<file path="src/rtl/nn_stream_adapter.sv">
// nn_stream_adapter: collects 22 16-bit feature words into registers that
// feed a combinational network, waits SETTLE cycles for the network to
// settle, captures its four 32-bit outputs together with their argmax, then
// streams the four results out with a valid/ready handshake.
module nn_stream_adapter #(
    parameter int SETTLE = 2
) (
    input  logic         clk,
    input  logic         rst,
    input  logic [15:0]  s_data,
    input  logic         s_valid,
    output logic         s_ready,
    output logic [351:0] nn_in,
    input  logic [127:0] nn_out,
    output logic [31:0]  m_data,
    output logic         m_valid,
    input  logic         m_ready,
    output logic         m_last,
    output logic [1:0]   m_class,
    output logic         busy
);

    localparam int         NFEAT       = 22;
    localparam logic [4:0] LAST_IDX    = 5'd21;
    localparam logic [7:0] SETTLE_INIT = 8'(SETTLE);

    typedef enum logic [1:0] {
        ST_LOAD,
        ST_SETTLE,
        ST_SEND
    } state_t;

    state_t      state;
    state_t      state_next;

    logic [15:0] feature [NFEAT];
    logic [4:0]  idx;
    logic [7:0]  cnt;
    logic [31:0] result [4];
    logic [1:0]  oidx;
    logic [1:0]  cls;

    logic        s_fire;
    logic        m_fire;
    logic        load_done;
    logic        settle_done;
    logic        send_done;

    logic [31:0] best_val;
    logic [1:0]  argmax;

    // Handshake qualifiers: a word moves only when both sides agree.
    assign s_fire      = s_valid && s_ready;
    assign m_fire      = m_valid && m_ready;
    assign load_done   = s_fire && (idx == LAST_IDX);
    assign settle_done = (state == ST_SETTLE) && (cnt == 8'd1);
    assign send_done   = m_fire && (oidx == 2'd3);

    // The result stream always shows the word selected by the output index.
    assign m_data  = result[oidx];
    assign m_last  = m_valid && (oidx == 2'd3);
    assign m_class = cls;

    // Network inputs come straight from the feature registers, lane k at 16k.
    for (genvar k = 0; k < NFEAT; k++) begin : g_lanes
        assign nn_in[16*k +: 16] = feature[k];
    end

    // State register.
    always_ff @(posedge clk or posedge rst) begin
        if (rst) begin
            state <= ST_LOAD;
        end else begin
            state <= state_next;
        end
    end

    // Next-state and handshake outputs; everything is held low during reset.
    always_comb begin
        state_next = state;
        s_ready    = 1'b0;
        m_valid    = 1'b0;
        busy       = 1'b0;
        if (!rst) begin
            unique case (state)
                ST_LOAD: begin
                    s_ready = 1'b1;
                    if (load_done) begin
                        state_next = ST_SETTLE;
                    end
                end
                ST_SETTLE: begin
                    busy = 1'b1;
                    if (settle_done) begin
                        state_next = ST_SEND;
                    end
                end
                ST_SEND: begin
                    busy    = 1'b1;
                    m_valid = 1'b1;
                    if (send_done) begin
                        state_next = ST_LOAD;
                    end
                end
                default: begin
                    state_next = ST_LOAD;
                end
            endcase
        end
    end

    // Each feature register is written only when its own word is accepted.
    for (genvar k = 0; k < NFEAT; k++) begin : g_feat
        always_ff @(posedge clk or posedge rst) begin
            if (rst) begin
                feature[k] <= '0;
            end else if (s_fire && (idx == 5'(k))) begin
                feature[k] <= s_data;
            end
        end
    end

    // Input word index: counts accepted words and wraps after the 22nd.
    always_ff @(posedge clk or posedge rst) begin
        if (rst) begin
            idx <= '0;
        end else if (load_done) begin
            idx <= '0;
        end else if (s_fire) begin
            idx <= idx + 5'd1;
        end
    end

    // Settle counter: loaded on the last feature, counts down to one.
    always_ff @(posedge clk or posedge rst) begin
        if (rst) begin
            cnt <= '0;
        end else if (load_done) begin
            cnt <= SETTLE_INIT;
        end else if (state == ST_SETTLE) begin
            cnt <= cnt - 8'd1;
        end
    end

    // Argmax of the four network outputs; strict compare keeps ties low.
    always_comb begin
        best_val = nn_out[31:0];
        argmax   = 2'd0;
        for (int i = 1; i < 4; i++) begin
            if (nn_out[32*i +: 32] > best_val) begin
                best_val = nn_out[32*i +: 32];
                argmax   = 2'(i);
            end
        end
    end

    // Capture the settled network outputs and their class in one edge.
    always_ff @(posedge clk or posedge rst) begin
        if (rst) begin
            for (int i = 0; i < 4; i++) begin
                result[i] <= '0;
            end
            cls <= '0;
        end else if (settle_done) begin
            for (int i = 0; i < 4; i++) begin
                result[i] <= nn_out[32*i +: 32];
            end
            cls <= argmax;
        end
    end

    // Output word index: advances on each accepted result, wraps after four.
    always_ff @(posedge clk or posedge rst) begin
        if (rst) begin
            oidx <= '0;
        end else if (send_done) begin
            oidx <= '0;
        end else if (m_fire) begin
            oidx <= oidx + 2'd1;
        end
    end

endmodule

</file>
<file path="config.mk">
export PLATFORM = asap7
export DESIGN_NAME = nn_stream_adapter
export DESIGN_NICKNAME = d
export VERILOG_FILES = /design/src/rtl/nn_stream_adapter.sv
export SDC_FILE = /design/constraint.sdc
export NUM_CORES = 1
export LEC_CHECK = 0
export BUFFER_PORTS_ARGS = -buffer_cell BUFx4_ASAP7_75t_R
export CORE_ASPECT_RATIO = 0.6
export CORE_MARGIN = 1
export CORE_UTILIZATION = 59
export CORNER = TC
export CTS_BUF_LIST = BUFx4_ASAP7_75t_R BUFx8_ASAP7_75t_R
export DETAILED_ROUTE_END_ITERATION = 8
export PLACE_DENSITY_LB_ADDON = 0.2
export RECOVER_POWER = 25
export SLEW_MARGIN = 20
export SYNTH_ARGS = -nofsm -noshare
export SYNTH_HDL_FRONTEND = slang
export SYNTH_SLANG_ARGS = --single-unit
</file>
<file path="constraint.sdc">
# times in ps, capacitances in fF
create_clock -name clk -period 3410 [get_ports clk]
set_input_delay 682 -clock clk [delete_from_list [all_inputs] [get_ports clk]]
set_output_delay 682 -clock clk [all_outputs]
set_load 5 [all_outputs]
</file>
<file path="asap7_excerpts/config.mk">
# Excerpt of asap7/config.mk
# The design's config.mk overrides what is set with ?=.
export DONT_USE_CELLS          = *x1p*_ASAP7* *xp*_ASAP7*
export DONT_USE_CELLS          += SDF* ICG*
export PLACE_DENSITY ?= 0.60
export MIN_ROUTING_LAYER       ?= M2
export MIN_CLK_ROUTING_LAYER   ?= M4
export MAX_ROUTING_LAYER       ?= M7
</file>
<file path="asap7_excerpts/tech.lef">
# Excerpt of asap7/lef/asap7_tech_1x_201209.lef
LAYER M1
  TYPE ROUTING ;
  DIRECTION VERTICAL ;
  PITCH 0.036 ;
  WIDTH 0.018 ;
END M1
LAYER M2
  TYPE ROUTING ;
  DIRECTION HORIZONTAL ;
  WIDTH 0.018 ;
  PITCH 0.045 0.036 ;
END M2
LAYER M3
  TYPE ROUTING ;
  DIRECTION VERTICAL ;
  PITCH 0.036 ;
  WIDTH 0.018 ;
END M3
LAYER M4
  TYPE ROUTING ;
  DIRECTION HORIZONTAL ;
  PITCH 0.048 ;
  WIDTH 0.024 ;
END M4
LAYER M5
  TYPE ROUTING ;
  DIRECTION VERTICAL ;
  PITCH 0.048 ;
  WIDTH 0.024 ;
END M5
LAYER M6
  TYPE ROUTING ;
  DIRECTION HORIZONTAL ;
  PITCH 0.064 ;
  WIDTH 0.032 ;
END M6
LAYER M7
  TYPE ROUTING ;
  DIRECTION VERTICAL ;
  PITCH 0.064 ;
  WIDTH 0.032 ;
  TYPE ROUTING ;
  DIRECTION VERTICAL ;
END M7
# Excerpt of asap7/lef/asap7sc7p5t_28_R_1x_220121a.lef
SITE asap7sc7p5t
  CLASS CORE ;
  SIZE 0.054 BY 0.270 ;
END asap7sc7p5t
</file>
<file path="asap7_excerpts/setRC.tcl">
# Excerpt of asap7/setRC.tcl
# kohm/um and fF/um, for estimates until the routed wires are extracted.
set_layer_rc -layer M2 -resistance 4.62311E-02 -capacitance 1.84542E-01
set_layer_rc -layer M3 -resistance 3.63251E-02 -capacitance 1.53955E-01
set_layer_rc -layer M4 -resistance 2.03083E-02 -capacitance 1.89434E-01
set_layer_rc -layer M5 -resistance 1.93005E-02 -capacitance 1.71593E-01
set_layer_rc -layer M6 -resistance 1.18619E-02 -capacitance 1.76146E-01
set_layer_rc -layer M7 -resistance 1.25311E-02 -capacitance 1.47030E-01
set_wire_rc -signal -resistance 3.23151E-02 -capacitance 1.73323E-01
set_wire_rc -clock -resistance 5.13971E-02 -capacitance 1.44549E-01
</file>
<file path="asap7_excerpts/cells.lib">
/* An excerpt, not the whole library; the values are those that the flow read. Cells: for some kinds
   of gate, the type with the most instances after synthesis of run 1. It also covers part of the
   worst setup path after layout of run 1. Delay tables are given for some arcs of that path, cut to
   the rows and columns near its slews and loads. All files have the units and conditions of the
   first. Everything else is left out. */
/* asap7/lib/NLDM/asap7sc7p5t_INVBUF_RVT_TT_nldm_220122.lib.gz */
library (asap7sc7p5t_INVBUF_RVT_TT_nldm_211120) {
  delay_model : table_lookup;
  capacitive_load_unit (1,ff);
  leakage_power_unit : "1pW";
  time_unit : "1ps";
  voltage_unit : "1V";
  input_threshold_pct_fall : 50;
  input_threshold_pct_rise : 50;
  nom_temperature : 25;
  nom_voltage : 0.7;
  output_threshold_pct_fall : 50;
  output_threshold_pct_rise : 50;
  slew_lower_threshold_pct_fall : 10;
  slew_lower_threshold_pct_rise : 10;
  slew_upper_threshold_pct_fall : 90;
  slew_upper_threshold_pct_rise : 90;
  operating_conditions (PVT_0P7V_25C) {
    process : 1;
    temperature : 25;
    voltage : 0.7;
  }
  lu_table_template (delay_template_7x7_x1) {
    variable_1 : input_net_transition;
    variable_2 : total_output_net_capacitance;
  }
  cell (BUFx4_ASAP7_75t_R) {
    area : 0.10206;
    pin (Y) {
      direction : output;
      function : "A";
      timing () {
        related_pin : "A";
        timing_sense : positive_unate;
        timing_type : combinational;
        cell_rise (delay_template_7x7_x1) {
          index_1 ("40, 80");
          index_2 ("2.88, 5.76, 11.52");
          values ( \
            "35.6106, 39.4194, 45.9622", \
            "45.6689, 49.6695, 56.3117" \
          );
        }
        cell_fall (delay_template_7x7_x1) {
          index_1 ("5, 10, 20");
          index_2 ("2.88, 5.76");
          values ( \
            "26.2343, 29.8807", \
            "27.8941, 31.5193", \
            "31.4725, 35.1102" \
          );
        }
      }
    }
    pin (A) {
      direction : input;
      capacitance : 0.538751;
    }
  }
  cell (INVx1_ASAP7_75t_R) {
    area : 0.04374;
    leakage_power () {
      value : 51.1588;
    }
    pin (Y) {
      direction : output;
      function : "!A";
      timing () {
        related_pin : "A";
        timing_sense : negative_unate;
        timing_type : combinational;
        cell_rise (delay_template_7x7_x1) {
          index_1 ("5, 10, 20, 40");
          index_2 ("23.04, 46.08");
          values ( \
            "95.0852, 185.841", \
            "96.774, 187.526", \
            "100.506, 191.151", \
            "107.798, 198.791" \
          );
        }
      }
    }
    pin (A) {
      direction : input;
      capacitance : 0.619928;
    }
  }
}
/* asap7/lib/NLDM/asap7sc7p5t_OA_RVT_TT_nldm_211120.lib.gz */
library (asap7sc7p5t_OA_RVT_TT_nldm_211120) {
  cell (OA21x2_ASAP7_75t_R) {
    area : 0.10206;
    leakage_power () {
      value : 177.822;
    }
    pin (Y) {
      direction : output;
      function : "(A1 * B) + (A2 * B)";
    }
    pin (A1) {
      direction : input;
      capacitance : 0.554684;
    }
    pin (A2) {
      direction : input;
      capacitance : 0.584891;
    }
    pin (B) {
      direction : input;
      capacitance : 0.572654;
    }
  }
}
/* asap7/lib/NLDM/asap7sc7p5t_SEQ_RVT_TT_nldm_220123.lib */
library (asap7sc7p5t_SEQ_RVT_TT_nldm_220123) {
  cell (DFFASRHQNx1_ASAP7_75t_R) {
    area : 0.37908;
    leakage_power () {
      value : 288.555;
    }
    pin (QN) {
      direction : output;
      function : "IQN";
    }
    pin (CLK) {
      direction : input;
      capacitance : 0.462899;
    }
    pin (D) {
      direction : input;
      capacitance : 0.561679;
    }
    pin (RESETN) {
      direction : input;
      capacitance : 0.73979;
    }
    pin (SETN) {
      direction : input;
      capacitance : 1.07945;
    }
    ff (IQN,IQNN) {
      clear : "!SETN";
      clocked_on : "CLK";
      next_state : "!D";
      preset : "!RESETN";
    }
  }
}
/* asap7/lib/NLDM/asap7sc7p5t_SIMPLE_RVT_TT_nldm_211120.lib.gz */
library (asap7sc7p5t_SIMPLE_RVT_TT_nldm_211120) {
  lu_table_template (delay_template_7x7_x1) {
    variable_1 : input_net_transition;
    variable_2 : total_output_net_capacitance;
  }
  cell (AND3x1_ASAP7_75t_R) {
    area : 0.08748;
    pin (Y) {
      direction : output;
      function : "(A * B * C)";
      timing () {
        related_pin : "C";
        timing_sense : positive_unate;
        timing_type : combinational;
        cell_rise (delay_template_7x7_x1) {
          index_1 ("160, 320");
          index_2 ("1.44, 2.88, 5.76");
          values ( \
            "43.7865, 50.6245, 62.7533", \
            "52.6303, 59.9047, 72.4038" \
          );
        }
      }
    }
    pin (A) {
      direction : input;
      capacitance : 0.589755;
    }
    pin (B) {
      direction : input;
      capacitance : 0.553015;
    }
    pin (C) {
      direction : input;
      capacitance : 0.55229;
    }
  }
  cell (NAND2x1_ASAP7_75t_R) {
    area : 0.08748;
    leakage_power () {
      value : 91.2355;
    }
    pin (Y) {
      direction : output;
      function : "(!A) + (!B)";
    }
    pin (A) {
      direction : input;
      capacitance : 0.990183;
    }
    pin (B) {
      direction : input;
      capacitance : 0.990331;
    }
  }
}
</file>
==> Word level (Yosys, flattened, before mapping) <==
Index checks and enable logic that the tools add are counted.
{ "totals": {"latchBits": 0, "ramBits": 0, "regBits": 499, "in_bits": 148, "memories": 0, "romBits": 0} }
{ "op_classes": {"magnitude_cmp": 4, "addsub": 3, "bitwise": 2, "shift": 0, "multipliers": 0, "eq_ne": 28, "div_mod_pow": 0, "n_reduce_logical": 34, "muxes": 24} }
{ "ops": {"columns": ["op", "n"], "rows": [
  ["two-way mux 32 bit", 4],
  ["greater-than comparator 32 bit", 3],
  ["binary-select mux 32 bit (select 2 bit)", 1],
  ["== test 5 x 4 -> 1 bit, second input constant", 8],
  ["== test 5 bit, second input constant", 6],
  ["logical AND 1 bit", 27],
  ["== test 5 x 3 -> 1 bit, second input constant", 4],
  ["two-way mux 8 bit", 2],
  ["two-way mux 2 bit", 7],
  ["== test 5 x 2 -> 1 bit, second input constant", 2],
  ["two-way mux 5 bit", 2],
  ["== test 8 x 1 -> 1 bit, second input constant", 1],
  ["subtractor 8 x 1 -> 8 bit, second input constant", 1],
  ["two-way mux 1 bit", 7],
  ["!= test 2 bit, second input constant", 3],
  ["one-hot mux 2 bit (3 select lines)", 1],
  ["nonzero test 2 bit", 3],
  ["adder 5 x 1 -> 5 bit, second input constant", 1],
  ["== test 5 x 1 -> 1 bit, second input constant", 1],
  ["logical NOT 5 bit", 1],
  ["== test 2 bit, second input constant", 2],
  ["AND reduction 4 bit", 1],
  [">= comparator 3 bit, second input constant", 1],
  ["inverter 2 -> 3 bit", 1],
  ["other kinds (5)", 5]
]} }

==> Logic depth before layout (Yosys ltp) <==
Gate-level depths: netlist of run 1.
{ "logic_depth": {"depth_word": 7, "depth_mapped": 26} }

==> Least setup slack after synthesis of run 1 <==
OpenSTA, ideal clock, no wires.
{ "synth_timing": {"path_kind": "in2out", "start": "in rst", "end": "out busy", "n_path_buf": 0, "path_slack_ps": 301.8, "arrival_ps": 2426.2, "path_stages": 2, "t_required_ps": 2728.0, "path_cell_list": "INVx1 > OA21x2"} }
{ "synth_between": {"elab_chain_cells": 1} }
{ "synth_rtl": {"columns": ["item", "line_no", "text"], "rows": [
  ["start: declaration", "9", "input logic rst,"],
  ["two-way mux 1 bit", "84", "if (!rst) begin"],
  ["end: declaration", "20", "output logic busy"]
]} }
No other way between the ends.

==> Worst setup path in the final report of run 1 <==
{ "layout_timing": {"start": "in rst", "end": "out s_ready"} }
{ "layout_between": {"elab_chain_cells": 1} }
{ "layout_rtl": {"columns": ["item", "line_no", "text"], "rows": [
  ["two-way mux 1 bit", "84", null],
  ["end: declaration", "12", "output logic s_ready,"]
]} }
No other way between the ends.

==> Use of the excerpt's cells after synthesis of run 1 <==
{ "synth_cell_usage": {"columns": ["cell", "n", "total_area_um2"], "rows": [
  ["INVx1", 531, 23.226],
  ["OA21x2", 530, 54.092],
  ["DFFASRHQNx1", 499, 189.161],
  ["NAND2x1", 331, 28.956],
  ["AND3x1", 29, 2.537],
  ["types not in the excerpt (38)", 1095, 111.552],
  ["total", 3015, 409.523]
]} }

==> Slew, load and delay along the final worst setup path of run 1 <==
Loads are pin plus wire capacitance. Wire resistance can move a delay away from a plain table lookup.
{ "layout_path_start": {"path_kind": "in2out", "input_arrival_ps": 682.0} }
{ "layout_arcs": {"columns": ["cell", "arc", "edges", "input_wire_delay_ps", "input_slew_ps", "fanout", "output_load_fF", "cell_delay_ps", "out_arrival_ps"], "rows": [
  ["BUFx4", "A to Y", "fall to fall", 0.0, 0.1, 4, 2.66, 24.3, 706.3],
  ["INVx1", "A to Y", "fall to rise", 0.2, 12.7, 50, 45.24, 177.6, 884.1],
  ["AND3x1", "C to Y", "rise to rise", 7.5, 427.3, 4, 5.16, 74.8, 966.4],
  ["BUFx4", "A to Y", "rise to rise", 2.5, 58.8, 1, 6.27, 43.8, 1012.7]
]} }
{ "layout_path_end": {"arrival_ps": 1015.2, "t_required_ps": 2728.0, "path_slack_ps": 1712.8} }

==> flow_summary.toml, run 1 <==
[finish]
final_area_sq_um = 495
multi_input_area_sq_um = 181
drive_above_1_share_pct = 37.6
diodes = 0
layout.nets = 4080
area_delta_synth_final_pct = 20.9
layout_commonest_cell = "BUFx4"
final-seq-area_sq_um = 189
fill_cells = 3556
final_cell_mix = "BUFx4, INVx1, OA21x2, DFFASRHQNx1, TIEHIx1"

[pwr]
power_density_nw_per_um2 = 1760
p_int_uw = 547
pwr-share-clk_pct = 15.7
pwr-share-comb_pct = 50.8
p_leak_nw = 399
p_sw_share_pct = 37.2
seqPwrFrac_pct = 33.5
power_uw = 872
p_switching_uw = 324
ir_worst_vdd_mv = 0.716

[critical_path]
r2r-end = "nn_in[212]$_DFFE_PP0P_"
endpoint_kind = "output port"
cp.arrival_ps = 1015
timing_worst_setup_path_type = "primary input to output port"
reg2reg_slack_ps = 2913
critPathMaxFanout = 50
critPathLaunchType = "primary input"
timing.rr.start = "idx[0]$_DFFE_PP0P_"
reg2reg_depth = 8
cp_data_required_time_ps = 2728

[clock_tree]
clock-sinks = 499
cts_buffer_depth = 3
worst_setup_hold_path_clk_slew_ps = 16
post_cts_resized = 0
post-cts-setup-buffers = 0
htree_levels = 2
cts_root_buf = "BUFx8"
cts_made_buffers = 54
insertion_delay_ps = 93
cts_tree = "done"
postCtsHoldBufs = 0

[logic_synthesis]
ys.flop_type = "DFFASRHQNx1"
yosysSeqAreaShare_pct = 46.2
synth_cell_types = 43
syn_area_sq_um = 410
yosys_warnings = 1
ys_ff_latch = 499
syn_inst = 3015
async_flop_share_pct = 100
avgSynthCellArea_sq_um = 0.136

[route]
routed-wl-m3_mm = 5.03
drcViolationCount = 0
vias = 32800
ant_nets = 0
dr.first_iter.drc_count = 968
top_layer = "M5"
routed-wl-m4_mm = 1.97
vias_per_cell = 7.90
post_drt_wl_per_cell_microns = 2.71
wl_mm = 11.2
dr.pass1.iters = 5
m2_length_mm = 3.67

[run_status]
violations = "slew limit"
outcome = "finished with violations"

[timing]
worst_pin_slew_ps = 430
finalMaxSlewViolations = 64
hold_ws_ps = 60.3
final.period_utilization_pct = 49.8
fin_tns_setup_ps = 0
clock_skew_ps = 8.01
clock.fmax_mhz = 589
setup_violations = 0
rsz0062_at_grt = "no"
min_period_ps = 1697
relSlewSlack_pct = -34.4
finalHoldViolCount = 0

[worst_hold_path]
hold_depth = 1
hold_path_class = "flop to flop"
min_to = "m_class[1]$_DFFE_PP0P_"
hold_start = "m_class[1]$_DFFE_PP0P_"

[place]
gp_congestion = 0.643
placed_area_sq_um = 479
hpwl_mm = 7.90
portBuffers = 537

[global_routing]
grt_overflow_total = 0
grtUsageTotal_pct = 16.1
grt_pass1_vias = 27500
grt_max_degree = 167
grt_pass1_wl_mm = 16.3

[run]
maxCapViolations = 0

[floorplanning]
placementRows = 75
die-area_sq_um = 807
initial_core_util_pct = 59.5
core-area_sq_um = 688
die_h_microns = 22.4
die_w_microns = 36.0
ios = 538
[cell usage after synthesis (7+ instances only)]
cell	instances	area [sq um]
AND2x2	56	4.90
AND3x1	29	2.54
AND4x1	27	2.76
AND5x1	12	1.40
AO211x2	7	1.63
AO21x1	291	25.5
AO221x1	13	1.90
AO22x1	24	3.15
AO32x1	9	1.05
AOI21x1	10	1.17
AOI22x1	7	1.02
BUFx2	199	14.5
DFFASRHQNx1	499	189
INVx1	531	23.2
MAJx2	21	2.76
NAND2x1	331	29.0
NAND3x1	9	1.44
NOR2x1	60	5.25
NOR3x1	12	1.92
OA211x2	52	6.07
OA21x2	530	54.1
OA31x2	7	1.53
OAI21x1	19	2.22
OR2x2	77	6.74
OR3x1	27	2.36
OR4x1	38	3.88
OR5x1	11	1.28
XNOR2x2	56	8.98
XOR2x2	7	1.12
[cell type report]
cell class	instances	share of cell area [%]
inverters	531	4.69
flip-flops and latches	499	38.2
well taps	188	1.11
clock buffers	85	2.72
repair buffers	572	12.0
tie cells	499	4.41
multi-input cells	1775	36.7
clock inverters	7	0.147
[sequential cells by signal (all words and copies together) (netlist names)]
name and count:
nn_in 352, oidx 2, m_class 2, result 128, state 2, idx 5
cnt 8
[cell families after synthesis]
family,synth area share [%]
AO/OA/AOI/OAI,25.4
other,0.0107
XOR/XNOR,2.60
buffers and inverters,9.50
flip-flops,46.2
AND/OR/NAND/NOR,15.6
adder cells (fa/ha/maj),0.673
[worst max-delay path: stages]
cell and delay, ps:
BUFx4 24, INVx1 178, AND3x1 75, BUFx4 44
[metal layers]
layer | GRT usage (%) | up-vias
M3 | 29.6 | 3374
M6 | 0 | 0
M5 | 4.67 | 0
M2 | 40.3 | 17700
M1 | - | 11100
M7 | 0 | -
M4 | 5.55 | 566
[power by group through the flow]
stage / combinational (mW) / sequential (mW) / clock [mW]
2_1_floorplan: 0.325 / 0.294 / 0
3_3_place_gp: 0.436 / 0.295 / 0
3_5_place_dp: 0.439 / 0.295 / 0
4_1_cts: 0.440 / 0.292 / 0.137
5_1_grt: 0.456 / 0.296 / 0.143
6_report: 0.443 / 0.292 / 0.137
[stage by stage]
stage / cells / util (%) / worst slack [ps]
2_1_floorplan: 3513 / - / 302
3_3_place_gp: 4055 / 69.6 / 1765
3_5_place_dp: 4055 / 69.6 / 1757
4_1_cts: 4147 / 71.7 / 1848
5_1_grt: 4156 / 72.0 / 1690
6_report: 4156 / 72.0 / 1713
[worst max-delay path by stage]
stage | start | end | slack [ps] | cells past startpoint
3_3_place_gp | nn_out[14] | m_class[0]$_DFFE_PP0P_ | 1765 | 22
5_1_grt | rst | s_ready | 1690 | 4
2_1_floorplan | rst | busy | 302 | 2
3_5_place_dp | nn_out[14] | m_class[1]$_DFFE_PP0P_ | 1757 | 22
4_1_cts | nn_out[14] | m_class[1]$_DFFE_PP0P_ | 1848 | 22
6_report | rst | s_ready | 1713 | 4
(Power assumes the default switching activity.)
==> run 2: changes to the inputs <==
- clock period: 3410 -> 1740 ps (I/O delays scaled with it)
==> run 2 against run 1 <==
The run ends with capacitance limit, slew limit unresolved. Die area unchanged. Clock-buffer cell count up 4. Routed wire length down 0.99%. Sequential cell count unchanged. Critical path type is now primary input to flop.
==> flow_summary.toml, run 2 (synthesis results as in run 1) <==
[critical_path]
timing_worst_setup_path_type = "primary input to flop"
critPathMaxFanout = 42
cp_data_required_time_ps = 1805
endpoint_kind = "flop"
critPathLaunchType = "primary input"
cp.arrival_ps = 1370

[finish]
layout.nets = 4077
drive_above_1_share_pct = 37.5
layout_commonest_cell = "BUFx4"
diodes = 0
largest_reg_flops = 352
final_cell_mix = "BUFx4, INVx1, OA21x2, DFFASRHQNx1, TIEHIx1"
fill_cells = 3623
area_delta_synth_final_pct = 20.8

[pwr]
ir_worst_vdd_mv = 1.31
p_switching_uw = 635
p_int_mw = 1.08
power_density_nw_per_um2 = 3470
p_leak_nw = 399
seqPwrFrac_pct = 33.4
p_sw_share_pct = 37.0
pwr-share-clk_pct = 16.0
pwr-share-comb_pct = 50.6

[timing]
rsz0062_at_grt = "no"
setup_violations = 0
final.period_utilization_pct = 75.0
hold_ws_ps = 58.5
setup_ws_ps = 435
clock.fmax_mhz = 766
relSlewSlack_pct = -136
finalMaxSlewViolations = 308
finalHoldViolCount = 0
fin_tns_setup_ps = 0
min_period_ps = 1305
worst_pin_slew_ps = 757
clock_skew_ps = 7.04

[global_routing]
grt_overflow_total = 0
grt_max_degree = 158
grt_pass1_wl_mm = 16.2
grt_pass1_vias = 27300
grtUsageTotal_pct = 16.0

[route]
vias = 32400
wl_mm = 11.1
routed-wl-m4_mm = 1.85
routed-wl-m3_mm = 5.05
dr.first_iter.drc_count = 1129
m2_length_mm = 3.66
dr.pass1.iters = 6
ant_nets = 0
post_drt_wl_per_cell_microns = 2.68
vias_per_cell = 7.80
drcViolationCount = 0

[run_status]
violations = "capacitance limit, slew limit"
outcome = "finished with violations"

[floorplanning]
die_w_microns = 36.0
placementRows = 75
core-area_sq_um = 688
die_h_microns = 22.4
initial_core_util_pct = 59.5
ios = 538
die-area_sq_um = 807

[clock_tree]
post_cts_resized = 0
post-cts-setup-buffers = 0
cts_made_buffers = 54
clock-sinks = 499
cts_buffer_depth = 3
insertion_delay_ps = 92
htree_levels = 2
cts_root_buf = "BUFx8"
postCtsHoldBufs = 0
cts_tree = "done"
worst_setup_hold_path_clk_slew_ps = 15

[place]
gp_congestion = 0.623
post-place-ws_ps = 377
hpwl_mm = 7.84
portBuffers = 537

[worst_hold_path]
hold_path_class = "flop to flop"

[run]
maxCapViolations = 2
run 2: changes by cell type in the layout (fill, tap and decap cells not counted), moves of 2 or more:
cell,previous run,this run
BUFx8,66,69
BUFx3,19,21
BUFx6f,6,1
BUFx4,555,557
run 2: area by class of cell:
class / count / area, sq um / share of cell area, %
Tap cell: 188 / 5.48 / 1.11
Inverter: 531 / 23.2 / 4.69
Multi-Input combinational cell: 1775 / 181 / 36.7
Sequential cell: 499 / 189 / 38.2
Tie cell: 499 / 21.8 / 4.41
Timing Repair Buffer: 569 / 59.1 / 11.9
Clock buffer: 89 / 14.1 / 2.85
Clock inverter: 5 / 0.365 / 0.0737
run 2: routing by layer:
| layer | global-route usage, % | vias to the layer above | share of wire, % |
|---|---|---|---|
| M7 | 0 | - | 0.018 |
| M2 | 39.7 | 17500 | 33 |
| M3 | 29.9 | 3163 | 45 |
| M4 | 5.44 | 568 | 17 |
| M1 | - | 11100 | - |
| M5 | 4.49 | 6 | 5.1 |
| M6 | 0 | 2 | 0 |
run 2: final timing paths:
path | start | endpoint | slack (ps) | cells past startpoint
worst min register to register | m_class[1]$_DFFE_PP0P_ | m_class[1]$_DFFE_PP0P_ | 58 | 1
worst max-delay path | nn_out[24] | m_class[1]$_DFFE_PP0P_ | 435 | 22
worst max register to register | idx[0]$_DFFE_PP0P_ | nn_in[216]$_DFFE_PP0P_ | 1252 | 8
worst min-delay path | m_class[1]$_DFFE_PP0P_ | m_class[1]$_DFFE_PP0P_ | 58 | 1
min in group asynchronous | rst | state[1]$_DFFE_PP0P_ | 451 | 2
max in group asynchronous | rst | result[127]$_DFFE_PP0P_ | 785 | 3
run 2: stage by stage:
step,area [sq um],power [mW],instances,util [%]
detailed placement,479,1.44,4057,69.6
finish,495,1.72,4155,71.9
global placement,479,1.43,4057,69.6
global route,495,1.76,4155,71.9
CTS,493,1.71,4151,71.7
floorplan,431,1.21,3513,-
run 2: power groups by stage:
stage                     sequential, mW  combinational (mW)  clock (mW)
after floorplan                    0.571               0.637           0
after global placement             0.577               0.855           0
after detailed placement           0.579               0.860           0
after CTS                          0.572               0.863       0.274
after global routing               0.580               0.894       0.286
final                              0.573               0.868       0.274
run 2: worst max-delay path, stage by stage:
cell      delay (ps)
BUFx4             25
INVx1             15
AND2x2            24
MAJx2             22
AO32x1            34
AOI221x1          85
AND3x1            99
BUFx3             66
OA211x2           53
OR4x1             46
OR3x1             44
OR3x2             47
OR3x1             61
AO31x2            84
AND3x1            42
OR4x1             42
OR4x1             39
OR4x1             34
OA211x2           38
OA211x2           41
AO221x1           36
AOI22x1           17
==> run 3: changes to the inputs <==
- CORE_UTILIZATION: 59 -> 53
- clock period: 1740 -> 1140 ps (I/O delays scaled with it)
==> run 3 against run 2 <==
Power up 51%. The run ends with slew limit unresolved. Design area about the same. Sequential share of layout area about the same. Critical path type unchanged. Cell count up 0.51%. Worst hold slack worse by 0.51 ps. Global-route usage down 1.1 points. Utilization down 7.2 points. Setup slack worse by 340 ps. Routed wire length up 3.9%.
==> flow_summary.toml, run 3 (synthesis results as in run 1) <==
[critical_path]
cp.depth = 21
cp_data_required_time_ps = 1207
critPathLaunch = "nn_out[14]"
crit_buf_inv = 1
worstSetupEndpoint = "m_class[0]$_DFFE_PP0P_"
critPathMaxStageDelay_ps = 68
critPathTopFamily = "simple AND/OR/NAND/NOR gates"
reg2reg_slack_ps = 635
critPathMaxFanout = 14
cp.arrival_ps = 1112
r2r-end = "result[75]$_DFFE_PP0P_"
reg2reg_depth = 7
timing_worst_setup_path_type = "primary input to flop"
endpoint_kind = "flop"
crit_slowest_cell = "OR3x2"
crit_chain = "BUFx4 -> XNOR2x2 -> AND4x1 -> AND3x4 -> AOI211x1 -> OA31x2 -> OR3x2 -> AOI21x1 -> XNOR2x2 -> OR4x1 -> OR3x2 -> OR3x1 -> AND5x1 -> OR5x1 -> OR4x1 -> OR4x1 -> OR4x1 -> OA211x2 -> OA211x2 -> AO221x1 -> AOI22x1"
critPathLaunchType = "primary input"
timing.rr.start = "state[0]$_DFFE_PP0P_"
crit_top_cell = "OR4x1"

[floorplanning]
core-area_sq_um = 765
initial_core_util_pct = 53.5
die_w_microns = 37.9
die_h_microns = 23.5
placementRows = 79
die-area_sq_um = 892
ios = 538

[pwr]
power_density_nw_per_um2 = 5250
power_mw = 2.60
p_leak_nw = 398
ir_worst_vdd_mv = 1.75

[place]
post-place-ws_ps = 24.0
portBuffers = 537
dp_cells = 4082
placed_area_sq_um = 481
hpwl_mm = 8.13
gp_congestion = 0.614

[clock_tree]
htree_levels = 2
post_cts_resized = 0
clock-sinks = 499
postCtsHoldBufs = 0
cts_tree = "done"
insertion_delay_ps = 94
worst_setup_hold_path_clk_slew_ps = 16
cts_buffer_depth = 3
cts_root_buf = "BUFx8"
post-cts-setup-buffers = 0
cts_made_buffers = 55

[finish]
final_area_sq_um = 495
final-seq-area_sq_um = 189
fill_cells = 4135
area_delta_synth_final_pct = 20.9
largest_reg_flops = 352
final_core_util_pct = 64.7
drive_above_1_share_pct = 37.7
multi_input_area_sq_um = 181
diodes = 0
final_cell_mix = "BUFx4, INVx1, OA21x2, DFFASRHQNx1, TIEHIx1"
fin_cells = 4176
layout.nets = 4093
layout_commonest_cell = "BUFx4"

[timing]
setup_violations = 0
final.period_utilization_pct = 91.7
fin_tns_setup_ps = 0
relSlewSlack_pct = -29.0
clock_skew_ps = 7.18
min_period_ps = 1046
clock.fmax_mhz = 956
hold_ws_ps = 58.0
finalMaxSlewViolations = 146
finalHoldViolCount = 0
setup_ws_ps = 94.3
worst_pin_slew_ps = 413
rsz0062_at_grt = "no"

[worst_hold_path]
hold_path_class = "flop to flop"

[global_routing]
grtUsageTotal_pct = 14.9
grt_pass1_wl_mm = 16.6
grt_max_degree = 154
grt_pass1_vias = 27500
grt_overflow_total = 0

[route]
drcViolationCount = 0
vias = 32800
post_drt_wl_per_cell_microns = 2.77
ant_nets = 0
dr.first_iter.drc_count = 943
wl_mm = 11.6
dr.pass1.iters = 4
vias_per_cell = 7.86

[run]
maxCapViolations = 0

[run_status]
outcome = "finished with violations"
violations = "slew limit"
## run 3: worst min-delay path by stage
stage	start	endpoint	cells past startpoint
4_1_cts	m_class[1]$_DFFE_PP0P_	m_class[1]$_DFFE_PP0P_	1
2_1_floorplan	m_class[0]$_DFFE_PP0P_	m_class[0]$_DFFE_PP0P_	1
5_1_grt	m_class[0]$_DFFE_PP0P_	m_class[0]$_DFFE_PP0P_	1
3_5_place_dp	m_class[1]$_DFFE_PP0P_	m_class[1]$_DFFE_PP0P_	1
3_3_place_gp	m_class[0]$_DFFE_PP0P_	m_class[0]$_DFFE_PP0P_	1
6_report	m_class[1]$_DFFE_PP0P_	m_class[1]$_DFFE_PP0P_	1
## run 3: area by class of cell
class	count	share of cell area, %
Clock inverter	8	0.227
Multi-Input combinational cell	1775	36.6
Tie cell	499	4.41
Tap cell	198	1.17
Inverter	531	4.72
Timing Repair Buffer	584	12.1
Clock buffer	82	2.57
Sequential cell	499	38.2
## run 3: power breakdown
group / internal [mW] / switching, mW
Sequential: 0.764 / 0.110
Clock: 0.215 / 0.187
Combinational: 0.648 / 0.675
## run 3: per-layer routing
metal	vias to the layer above	GRT usage, %	routed length [microns]
M1	11200	-	-
M2	17900	37.9	4000
M3	3155	26.8	5070
M4	565	5.27	1890
M5	2	4.54	605
M6	0	0	1
M7	-	0	0
